### src/rtl/bytes_to_bits_pkg.sv
// Shared types and constants for the byte-to-bit serializer.
package bytes_to_bits_pkg;

    localparam int unsigned BITS_PER_BYTE = 8;

    typedef enum logic {
        IDLE,
        SHIFT
    } state_t;

endpackage

### src/rtl/bytes_to_bits_stream.sv
// Serializes a stream of bytes into LSB-first bits with frame-relative indices.
// Optional feature: define BYTES_TO_BITS_SKID_EN to add a one-byte hold register
// so consecutive bytes stream with no bubble (8 cycles/byte instead of 9).
module bytes_to_bits_stream
    import bytes_to_bits_pkg::*;
#(
    parameter int unsigned BYTE_LENGTH = 32,
    parameter int unsigned BIT_LENGTH  = BYTE_LENGTH * 8
) (
    input  logic                          clk,
    input  logic                          rst_n,
    input  logic                          in_valid,
    output logic                          in_ready,
    input  logic [7:0]                    in_byte,
    output logic                          out_valid,
    input  logic                          out_ready,
    output logic                          out_bit,
    output logic [$clog2(BIT_LENGTH)-1:0] out_idx,
    output logic                          out_last,
    output logic                          busy
);

    localparam int unsigned IDX_W    = $clog2(BIT_LENGTH);
    localparam int unsigned BCNT_W   = (BYTE_LENGTH > 1) ? $clog2(BYTE_LENGTH) : 1;
    localparam int unsigned BITCNT_W = $clog2(BITS_PER_BYTE);

    state_t              r_state;
    logic [7:0]          r_shift;
    logic [BITCNT_W-1:0] r_bit_cnt;
    logic [BCNT_W-1:0]   r_byte_cnt;
    logic                r_ready_en;
`ifdef BYTES_TO_BITS_SKID_EN
    logic [7:0]          r_hold;
    logic                r_hold_valid;
`endif

    logic             w_active;
    logic             w_in_xfer;
    logic             w_out_xfer;
    logic             w_bit7;
    logic             w_last;
    logic [IDX_W-1:0] w_idx;

    assign w_active   = (r_state == SHIFT);
    assign w_bit7     = (r_bit_cnt == BITCNT_W'(BITS_PER_BYTE - 1));
    assign w_last     = w_bit7 && (r_byte_cnt == BCNT_W'(BYTE_LENGTH - 1));
    // byte_cnt*8 + bit_cnt; the concatenation width equals IDX_W except when BYTE_LENGTH is 1
    assign w_idx      = IDX_W'({r_byte_cnt, r_bit_cnt});

`ifdef BYTES_TO_BITS_SKID_EN
    assign in_ready   = r_ready_en && (!w_active || !r_hold_valid);
`else
    assign in_ready   = r_ready_en && !w_active;
`endif

    assign w_in_xfer  = in_valid && in_ready;
    assign w_out_xfer = w_active && out_ready;

    assign out_valid  = w_active;
    assign out_bit    = w_active && r_shift[0];
    assign out_idx    = w_active ? w_idx : '0;
    assign out_last   = w_active && w_last;
    assign busy       = w_active;

    // FSM, shift register, counters and optional hold register
    always_ff @(posedge clk or negedge rst_n) begin
        if (!rst_n) begin
            r_state      <= IDLE;
            r_shift      <= '0;
            r_bit_cnt    <= '0;
            r_byte_cnt   <= '0;
            r_ready_en   <= 1'b0;
`ifdef BYTES_TO_BITS_SKID_EN
            r_hold       <= '0;
            r_hold_valid <= 1'b0;
`endif
        end else begin
            r_ready_en <= 1'b1;
            case (r_state)
                IDLE: begin
                    if (w_in_xfer) begin
                        r_shift   <= in_byte;
                        r_bit_cnt <= '0;
                        r_state   <= SHIFT;
                    end
                end
                SHIFT: begin
                    if (w_out_xfer) begin
                        if (w_bit7) begin
                            r_bit_cnt  <= '0;
                            r_byte_cnt <= w_last ? '0 : r_byte_cnt + 1'b1;
`ifdef BYTES_TO_BITS_SKID_EN
                            if (r_hold_valid) begin
                                r_shift      <= r_hold;
                                r_hold_valid <= 1'b0;
                            end else if (w_in_xfer) begin
                                // Hold empty but a byte arrives now: feed it straight in
                                r_shift <= in_byte;
                            end else begin
                                r_shift <= '0;
                                r_state <= IDLE;
                            end
`else
                            r_shift <= '0;
                            r_state <= IDLE;
`endif
                        end else begin
                            r_shift   <= r_shift >> 1;
                            r_bit_cnt <= r_bit_cnt + 1'b1;
                        end
                    end
`ifdef BYTES_TO_BITS_SKID_EN
                    // Park an accepted byte unless it went directly into the shifter
                    if (w_in_xfer && !(w_out_xfer && w_bit7 && !r_hold_valid)) begin
                        r_hold       <= in_byte;
                        r_hold_valid <= 1'b1;
                    end
`endif
                end
                default: r_state <= IDLE;
            endcase
        end
    end

endmodule

### config.mk
export PLATFORM = asap7
export DESIGN_NAME = bytes_to_bits_stream
export DESIGN_NICKNAME = d
export VERILOG_FILES = /design/src/rtl/bytes_to_bits_pkg.sv /design/src/rtl/bytes_to_bits_stream.sv
export SDC_FILE = /design/constraint.sdc
export NUM_CORES = 1
export LEC_CHECK = 0
export BUFFER_PORTS_ARGS = -buffer_cell BUFx2_ASAP7_75t_R
export CORE_UTILIZATION = 45
export CORNER = WC
export DETAILED_ROUTE_END_ITERATION = 16
export PLACE_DENSITY = 0.69
export SETUP_SLACK_MARGIN = 5.0
export SYNTH_ARGS = -nofsm -noshare
export SYNTH_HDL_FRONTEND = slang
export SYNTH_SLANG_ARGS = --single-unit
### constraint.sdc
# times in ps, capacitances in fF
create_clock -name clk -period 465 [get_ports clk]
set_input_delay 0 -clock clk [delete_from_list [all_inputs] [get_ports clk]]
set_output_delay 0 -clock clk [all_outputs]
set_load 1 [all_outputs]
After elaboration in Yosys (flattened, before gate mapping). Index checks and enable logic that the tools add are counted.

Add/subtract/negate cells: 2. Equality and inequality tests: 4. Muxes and demuxes: 14. Bitwise operators: 1. Reductions and logical operators: 9.

Operators by type and width (count): $mux W8 (3); $pmux W8 S2 (1); $mux W3 (3); $mux W7 (1); $logic_and A1 B1 Y1 (6); $pmux W3 S2 (1); $add A5 B1 Y5 const B (1); $eq A5 B5 Y1 const B (1); $mux W5 (1); $add A3 B1 Y3 const B (1); $eq A3 B3 Y1 const B (1); $mux W1 (3); $reduce_and A3 Y1 (1); $ne A2 B1 Y1 const B (1); $ne A2 B2 Y1 const B (1); $pmux W1 S2 (1); $reduce_and A2 Y1 (1); $logic_not A1 Y1 (1); $not A1 Y1 (1).

Register bits after elaboration: 18. Input port bits: 12. Logic and storage cells: 35.

Depth between registers and ports, before layout. Gate-level depths: netlist (run 1).

Depth after elaboration: 5. Depth in mapped cells: 6.

Least setup slack after synthesis (run 1). Ideal clock, no wire load.

Path type: reg-to-reg. Start point: reg r_state, in the netlist busy. End point: reg r_byte_cnt[4]. Setup time: 34.3 ps. Arrival time: 351.3 ps. Data required time: 430.7 ps. Setup slack: 79.4 ps. Stages on the path, launching flop included: 5. Buffers on the path: 1. Clock period less this slack: 385.6 ps. Cells stage by stage: DFFASRHQNx1 -> BUFx4f -> OR5x1 -> OR5x1 -> XOR2x2.

Longest elaborated chain between the ends: 2.

Ends and longest elaborated chain: from (decl) (line bytes_to_bits_stream.sv:27) `state_t r_state;`; from (signal assigned) (line bytes_to_bits_stream.sv:68) `r_state <= IDLE;`; from (signal assigned) (line bytes_to_bits_stream.sv:84) `r_state <= SHIFT;`; from (signal assigned) (line bytes_to_bits_stream.sv:105) `r_state <= IDLE;`; $logic_and A1 B1 Y1 (line bytes_to_bits_stream.sv:57) `assign w_out_xfer = w_active && out_ready;`; $reduce_and A3 Y1 (no line) (*); to (signal assigned) (line bytes_to_bits_stream.sv:91) `r_byte_cnt <= w_last ? '0 : r_byte_cnt + 1'b1;`; to (decl) (line bytes_to_bits_stream.sv:30) `logic [BCNT_W-1:0] r_byte_cnt;`.

Every way passes the cells marked *; elsewhere a longest branch is shown, timed or not. A chain may end at the register's enable or synchronous reset.

Final worst setup path (run 1).
Start point: reg r_state, in the netlist busy. End point: out out_last.

Longest elaborated chain between the ends: 1.

Ends and longest elaborated chain: $logic_and A1 B1 Y1 (line bytes_to_bits_stream.sv:62) `assign out_last = w_active && w_last;`; to (decl) (line bytes_to_bits_stream.sv:19) `output logic out_last,`.

Every way passes these cells.

==> results.toml, run 1 <==
[synthesis]
ys_seq_area_frac = 0.4742
synthArstFlopShare = 1.000
syn_avg_cell_area_sq_um = 0.1531
synth-seq-cells = 18
synth_cell_types = 24
yosys.area.top_type_share = 0.4742
synth_most_common_cell = "DFFASRHQNx1"
synthCells = 94
yosys_most_used_dff = "DFFASRHQNx1"
yosys-top-cells-area = "DFFASRHQNx1 47%, OA222x2 7.3%, NOR2x1 6.1%"
synth_warnings = 1
yosys.area.top_type = "DFFASRHQNx1"
synthTopCellsByCount = "18 x DFFASRHQNx1, 12 x INVx1, 10 x NOR2x1, 7 x BUFx2"
synth_area_sq_um = 14.39

[die]
die_h_um = 7.654
die_w_um = 7.654
start_util = 0.4745
row_count = 20
design.die.area_sq_um = 58.58
core_sq_um = 30.33
ios = 25

[place]
dpl.cell_count = 174
io_buffers = 24
gp_congestion = 0.4633
dp_hpwl_um = 196.4
placed_cell_area_sq_um = 17.86

[flow_run]
maxCapViolCount = 0

[clock_network]
insertion_delay_ps = 64
cts_sinks = 18
cts_tree = "built"
cts_root_buf = "BUFx2"
cts_buffers = 3
cts.path.max_buffers = 2
cts.clk_slew.worst_paths_ps = 44
h-tree-depth = 1

[final_layout]
finish.instance_area_sq_um = 19.32
finalNonFillerCells = 193
drive_gt1_frac = 0.4510
area_delta_synth_final_pct = 34.25
fin_nets = 167
antenna_cells = 0

[sta]
hold_viol = 0
fin_crit_sh = 0.9131
fin_tns_setup_ps = 0
finalClockSkew_ps = 5.527
layout_min_cycle_time_ps = 424.6
holdWs_ps = 8.888
tightest_slew_ps = 117.3
slew_viol_final = 0
slew_headroom = 0.6333
setup-violations-final = 0
rsz0062_at_grt = "no"
fmax_ghz = 2.355

[grt]
grtUsageTotal = 0.05901
grt_remaining_overflow = 0
grt_pass1_vias = 1088
grt_first_pass_wirelength_um = 452
grt_start_max_net_pins = 19

[critical_path]
rr_endpoint = "r_byte_cnt[4]"
worst-setup-path-type = "flop to output pin"
reg2reg_depth = 4
crit_start = "busy"
worstPathArrival_ps = 425
crit_fanout = 10
critPathRequiredTime_ps = 465
r2r-start = "busy"
critPathCaptureType = "output pin"
crit_end = "out_last"
r2r_setup_slack_ps = 55
critPathLaunchType = "flop"

[routing]
vias_per_cell = 5.601
drc_errors = 0
num_vias = 1081
drt_iter0_markers = 29
finalWirelength_um = 261
wl_per_cell_um = 1.352
first_pass_iters = 4
ant_nets = 0

[pwr]
powerDensity_nw_per_um2 = 9610
power.leakage_nw = 168.3
vdd_drop_max_mv = 5.693

[outcome]
status = "finished clean"

[worst_hold_path]
hold_path_class = "input port to asynchronous set/reset pin"
cell families (layout without fill, tap and decap cells):
group | Yosys count | count (layout) | share of synthesized area
compound gates | 22 | 22 | 0.2097
xor+xnor | 4 | 4 | 0.04458
buf+inv | 21 | 62 | 0.08815
flops | 18 | 18 | 0.4742
other cells | 1 | 19 | 0.003040
simple gates | 28 | 28 | 0.1803
layer usage:
layer | global-route usage | wire length (um)
M2 | 0.1253 | 92
M3 | 0.1190 | 128
M4 | 0.01837 | 24
M5 | 0.02670 | 15
M6 | 0 | 0
M7 | 0 | 0
worst min-delay path by stage:
stage / end / slack (ps)
detailed placement: r_byte_cnt[0] / 24
finish: r_shift[6] / 9
floorplan: busy / -28
global route: r_shift[0] / 6
CTS: r_shift[0] / 7
global placement: r_byte_cnt[0] / 24
per-stage QoR:
stage          power (mW)  setup slack (ps)  utilization
4_1_cts            0.1868             23.00       0.6351
5_1_grt            0.1945             27.25       0.6370
2_1_floorplan      0.1468             79.35            -
3_5_place_dp       0.1687             48.32       0.5889
3_3_place_gp       0.1674             54.58       0.5889
6_report           0.1857             40.41       0.6370
worst max-delay path: stages, from the launching register on:
cell and delay [ps]:
DFFASRHQNx1 101, BUFx2 63, OR5x1 80, OR5x1 74
INVx1 15, BUFx2 27
state kept, by name, indices dropped and copies added (netlist names):
name and flops:
r_bit_cnt 3, r_ready_en 1, busy 1, r_shift 8
r_byte_cnt 5
where the power goes:
group / internal [mW] / switching [mW] / total [mW]
Combinational: 0.0495 / 0.0459 / 0.0956
Clock: 0.00522 / 0.00984 / 0.0151
Sequential: 0.0598 / 0.0152 / 0.0750
layout by cell type (no fill, tap or decap):
master	netlist	routed
OAI22x1	1	1
AOI22x1	1	1
OR3x1	2	2
NOR2x2	0	1
AND3x1	2	2
OAI21x1	1	1
AO21x1	2	2
DFFASRHQNx1	18	18
TIEHIx1	1	19
OA22x2	1	1
BUFx3	0	1
OA21x2	2	2
INVx1	12	12
NOR2x1	10	9
NAND2x1	4	4
OR4x1	2	2
OR5x1	4	4
OA31x2	1	1
AOI21x1	6	6
BUFx2	7	49
AND2x2	3	3
AO32x1	1	1
OA222x2	6	6
OR2x2	1	1
XOR2x2	4	4
cell type report:
class	instances	area, sq um
clock buffer	3	0.2187
sequential	18	6.823
fill	156	11.01
tap	40	1.166
tie	19	0.8311
multi-input combinational	54	6.313
inverter	12	0.5249
timing repair buffer	47	3.441
repair_timing:
item	CTS	global route
endpoints found under the hold margin	27	0
gates resized for setup	0	1
hold buffers	15	0
setup endpoints to repair	1	1
setup buffers	1	0
Note: power is estimated with default switching activity, not from simulation.
==> run 2: changes to the inputs <==
--- a/config.mk
+++ b/config.mk
@@ -6,10 +6,12 @@
 export NUM_CORES = 1
 export LEC_CHECK = 0
 export BUFFER_PORTS_ARGS = -buffer_cell BUFx2_ASAP7_75t_R
+export CORE_MARGIN = 1
 export CORE_UTILIZATION = 45
 export CORNER = WC
 export DETAILED_ROUTE_END_ITERATION = 16
 export PLACE_DENSITY = 0.69
+export REMOVE_ABC_BUFFERS = 1
 export SETUP_SLACK_MARGIN = 5.0
 export SYNTH_ARGS = -nofsm -noshare
 export SYNTH_HDL_FRONTEND = slang
==> results.toml, run 2 (synthesis gave the netlist of run 1 again) <==
[clock_network]
cts.clk_slew.worst_paths_ps = 48
insertion_delay_ps = 66
cts.path.max_buffers = 2
cts_root_buf = "BUFx2"
h-tree-depth = 1
cts_sinks = 18
cts_tree = "built"
cts_buffers = 3

[pwr]
power.leakage_nw = 171.9
powerDensity_nw_per_um2 = 9845
vdd_drop_max_mv = 5.253

[final_layout]
fin_nets = 168
finalNonFillerCells = 195
regMostFlops = "r_shift"
final_core_util = 0.6433
antenna_cells = 0
finish.instance_area_sq_um = 19.51
largest_reg_flops = 8
area_delta_synth_final_pct = 35.57
most-common-layout-cells = "50 x BUFx2, 19 x TIEHIx1, 18 x DFFASRHQNx1"
largest_registers = "r_shift x8, r_byte_cnt x5, r_bit_cnt x3"
drive_gt1_frac = 0.4516
final_common_cell = "BUFx2"

[routing]
drt_iter0_markers = 54
first_pass_iters = 4
wl_m4_um = 21
m3_length_um = 121
num_vias = 1084
ant_nets = 0
finalWirelength_um = 255
wl_per_cell_um = 1.308
drc_errors = 0
vias_per_cell = 5.559
m2_length_um = 97

[sta]
rsz0062_at_grt = "no"
tightest_slew_ps = 168.7
hold_viol = 0
finalClockSkew_ps = 5.460
slew_headroom = 0.4729
fin_crit_sh = 0.9641
holdWs_ps = 4.008
setup-violations-final = 0
fmax_ghz = 2.231
layout_min_cycle_time_ps = 448.3
fin_tns_setup_ps = 0
slew_viol_final = 0

[grt]
grt_use_m4 = 0.02049
grt_first_pass_wirelength_um = 409
m3_usage = 0.09700
m2_usage = 0.1229
grt_pass1_vias = 1007
grtUsageTotal = 0.05439
grt-busiest-layer = "M2"
grt_start_max_net_pins = 19
grt_remaining_overflow = 0

[critical_path]
reg2reg_depth = 7
worst-setup-path-type = "flop to flop"
cp_slowest_cell = "DFFASRHQNx1"
critPathRequiredTime_ps = 506
cp_cell_sequence = "BUFx3 > BUFx2 > INVx1 > AND2x2 > NOR2x1 > AO32x1 > BUFx2"
crit_fanout = 11
critPathLaunchType = "flop"
critPathCaptureType = "flop"
r2r_setup_slack_ps = 17
cpMostUsedCell = "BUFx2"
crit_buf_inv = 4
cpPeakStageDelay_ps = 96
rr_endpoint = "r_shift[7]"
r2r-start = "busy"
crit_start = "busy"
crit_family = "simple AND/OR/NAND/NOR gates"
worstPathArrival_ps = 489

[worst_hold_path]
hold_depth = 5
min_to = "r_shift[3]"
hold_path_class = "input port to flop"
hold_path.startpoint = "in_byte[3]"

[die]
die_w_um = 7.654
die_h_um = 7.654
core_sq_um = 30.33
design.die.area_sq_um = 58.58
ios = 25
row_count = 20
start_util = 0.4745

[outcome]
status = "finished clean"

[place]
placed_cell_area_sq_um = 17.86
gp_congestion = 0.4630
dpl.cell_count = 174
dp_hpwl_um = 186.4
io_buffers = 24

[flow_run]
maxCapViolCount = 0
==> run 2: changes by cell type in the layout (fill, tap and decap cells not counted), sizes merged <==
cell / change
BUF: +2
==> run 2: metal layers <==
metal,vias up,part of all wire
M1,428,-
M4,18,0.082
M5,0,0.059
M2,581,0.38
M3,57,0.47
M7,-,0
M6,0,0
==> run 2: tightest hold or removal path: cells and delay by family <==
| family | cells | cell delay [ps] |
|---|---|---|
| buffers and inverters | 3 | 59 |
| AO/OA/AOI/OAI | 2 | 43 |
==> run 2: final cells by class <==
cell class	count	area (sq um)
fillers	160	10.82
flip-flops and latches	18	6.823
multi-input cells	54	6.255
repair buffers	48	3.514
well taps	40	1.166
tie cells	19	0.8311
inverters	12	0.5249
clock buffers	4	0.3937
==> run 2: per-stage QoR <==
stage / setup WS (ps) / power, mW
after floorplan: -60.24 / 0.1391
after global placement: 54.62 / 0.1675
after detailed placement: 47.44 / 0.1682
after CTS: 24.48 / 0.1926
after global routing: 9.534 / 0.1998
final: 16.71 / 0.1921
==> run 2: what timing repair did <==
action | CTS | global route
hold buffers | 15 | 1
setup buffers | 1 | 0
gates resized for setup | 0 | 0
hold endpoints to repair | 27 | 1
endpoints found under the setup margin | 1 | 0
==> run 2: worst max-delay path by stage <==
stage | to | slack [ps] | depth (start not counted)
floorplan | r_bit_cnt[2] | -60 | 4
global placement | r_bit_cnt[2] | 55 | 5
detailed placement | r_bit_cnt[2] | 47 | 5
CTS | r_shift[7] | 24 | 7
global route | r_shift[7] | 10 | 7
finish | r_shift[7] | 17 | 7
==> run 2: report_power, final <==
group | switching (mW) | internal (mW) | total (mW)
Combinational | 0.0453 | 0.0495 | 0.0949
Clock | 0.0110 | 0.0108 | 0.0218
Sequential | 0.0156 | 0.0597 | 0.0754
Total | 0.0719 | 0.120 | 0.192
==> run 3: changes to the inputs <==
--- a/config.mk
+++ b/config.mk
@@ -5,12 +5,14 @@
 export SDC_FILE = /design/constraint.sdc
 export NUM_CORES = 1
 export LEC_CHECK = 0
+export ABC_AREA = 1
 export BUFFER_PORTS_ARGS = -buffer_cell BUFx2_ASAP7_75t_R
 export CORE_MARGIN = 1
 export CORE_UTILIZATION = 45
 export CORNER = WC
 export DETAILED_ROUTE_END_ITERATION = 16
-export PLACE_DENSITY = 0.69
+export GPL_TIMING_DRIVEN = 0
+export PLACE_DENSITY = 0.68
 export REMOVE_ABC_BUFFERS = 1
 export SETUP_SLACK_MARGIN = 5.0
 export SYNTH_ARGS = -nofsm -noshare
==> results.toml, run 3 <==
[synthesis]
syn_avg_cell_area_sq_um = 0.1414
synth_most_common_cell = "NOR2x1"
yosys.area.top_type_share = 0.3711
synth_cell_types = 24
synth-seq-cells = 18
synthCells = 130
yosys-top-cells-area = "DFFASRHQNx1 37%, OAI21x1 12%, NOR2x1 9.5%"
synthTopCellsByCount = "20 x NOR2x1, 19 x OAI21x1, 18 x DFFASRHQNx1, 17 x INVx1"
ys_seq_area_frac = 0.3711
yosys_most_used_dff = "DFFASRHQNx1"
synth_warnings = 1
synthArstFlopShare = 1.000
synth_area_sq_um = 18.39
yosys.area.top_type = "DFFASRHQNx1"

[place]
dp_hpwl_um = 230.5
io_buffers = 24
placed_cell_area_sq_um = 21.74
gp_congestion = 0.4949

[critical_path]
critPathLaunchType = "flop"
r2r-start = "busy"
r2r_setup_slack_ps = 29
worstPathArrival_ps = 481
crit_fanout = 15
reg2reg_depth = 8
rr_endpoint = "r_shift[4]"
critPathCaptureType = "flop"
critPathRequiredTime_ps = 510
worst-setup-path-type = "flop to flop"

[sta]
tightest_slew_ps = 222.8
rsz0062_at_grt = "no"
fin_crit_sh = 0.9383
hold_viol = 0
slew_viol_final = 0
finalClockSkew_ps = 5.696
slew_headroom = 0.3036
holdWs_ps = 5.279
setup-violations-final = 0
layout_min_cycle_time_ps = 436.3
fmax_ghz = 2.292

[worst_hold_path]
min_to = "r_shift[0]"
hold_path_class = "input port to flop"
hold_depth = 5
hold_path.startpoint = "in_byte[0]"

[routing]
m2_length_um = 104
wl_per_cell_um = 1.328
finalWirelength_um = 316
m3_length_um = 168
first_pass_iters = 2
num_vias = 1260
ant_nets = 0
drt_iter0_markers = 41
drc_errors = 0
wl_m4_um = 27
vias_per_cell = 5.294

[clock_network]
cts.clk_slew.worst_paths_ps = 49
cts_sinks = 18
insertion_delay_ps = 66
cts_resized = 0
cts_tree = "built"
h-tree-depth = 1
cts.path.max_buffers = 2
cts_root_buf = "BUFx2"
cts_buffers = 3

[die]
start_util = 0.4686
die_h_um = 8.391
core_sq_um = 39.23
row_count = 23
design.die.area_sq_um = 70.41
die_w_um = 8.391
ios = 25

[final_layout]
largest_registers = "r_shift x8, r_byte_cnt x5, r_bit_cnt x3"
area_delta_synth_final_pct = 28.31
most-common-layout-cells = "47 x BUFx2, 20 x NOR2x1, 19 x OAI21x1, 19 x TIEHIx1, 18 x DFFASRHQNx1"
finish.instance_area_sq_um = 23.59
regMostFlops = "r_shift"
final_common_cell = "BUFx2"
antenna_cells = 0
fin_nets = 205
drive_gt1_frac = 0.3646
largest_reg_flops = 8

[outcome]
status = "finished clean"

[pwr]
finalPower_mw = 0.1876
power.leakage_nw = 247.3
powerDensity_nw_per_um2 = 7954
vdd_drop_max_mv = 2.750

[grt]
grt_start_max_net_pins = 19
grtUsageTotal = 0.06165
grt_first_pass_wirelength_um = 543
grt_pass1_vias = 1265
grt_remaining_overflow = 0

[flow_run]
maxCapViolCount = 0
-- run 3: cell types whose count changed after synthesis, sizes merged, moves of 3 or more --
cell / previous run / this run
NAND2: 4 / 8
NAND3: 0 / 9
NOR2: 10 / 22
AND2: 3 / 7
AOI21: 6 / 9
INV: 12 / 20
OA222: 6 / 0
OR5: 4 / 0
OAI21: 1 / 19
-- run 3: cells by family after synthesis --
group,after synthesis,share of synthesized area
AOI/OAI and AO/OA,30,0.1903
xor gates and xnor gates,5,0.04362
buffers and inverters,27,0.1102
DFF,18,0.3711
other,1,0.002379
and+or+nand+nor,49,0.2823
-- run 3: stage by stage --
stage | setup slack (ps) | TNS, ps | util | std cells
floorplan | -53.68 | -682.0 | - | 141
global placement | -117.2 | -1724 | 0.5429 | 211
detailed placement | 1.209 | 0 | 0.5541 | 214
CTS | 33.77 | 0 | 0.6013 | 238
global route | 15.62 | 0 | 0.6013 | 238
finish | 28.69 | 0 | 0.6013 | 238
-- run 3: worst max-delay path, cell delays in order (launching register included) --
cell and delay, ps:
DFFASRHQNx1 107, BUFx6f 42, BUFx6f 35, NOR2x2 35, INVx3 53, NAND2x2 51
INVx5 30, OAI21x1 25, BUFx2 30
-- run 3: worst max path at each step --
stage / start / endpoint / slack, ps / depth (start not counted)
after global placement: busy / r_shift[7] / -117 / 4
after global routing: busy / r_shift[4] / 16 / 8
after detailed placement: busy / r_shift[5] / 1 / 7
final: busy / r_shift[4] / 29 / 8
after CTS: busy / r_shift[2] / 34 / 8
after floorplan: busy / r_shift[7] / -54 / 4
-- run 3: report_power, final --
part | switching [mW] | internal, mW | leakage (nW)
Clock | 0.0111 | 0.0108 | 6.13
Combinational | 0.0595 | 0.0481 | 203
Sequential | 0.0116 | 0.0462 | 38.0
Total | 0.0822 | 0.105 | 247
-- run 3: metal layers --
layer | GRT usage | part of all wire
M7 | 0 | 0
M6 | 0 | 0
M5 | 0.02520 | 0.051
M4 | 0.02341 | 0.085
M3 | 0.1356 | 0.53
M2 | 0.1164 | 0.33
-- run 3: timing repair --
item / in CTS / in global routing
setup buffers: 1 / 0
endpoints found under the hold margin: 28 / 0
endpoints found under the setup margin: 8 / 0
hold buffers: 19 / 0
-- run 3: area by class of cell --
| type | instances | area [sq um] |
|---|---|---|
| flip-flops and latches | 18 | 6.823 |
| clock buffers | 4 | 0.3937 |
| repair buffers | 47 | 3.645 |
| inverters | 20 | 1.064 |
| tie cells | 19 | 0.8311 |
| fillers | 225 | 15.64 |
| well taps | 46 | 1.341 |
| multi-input cells | 84 | 9.492 |
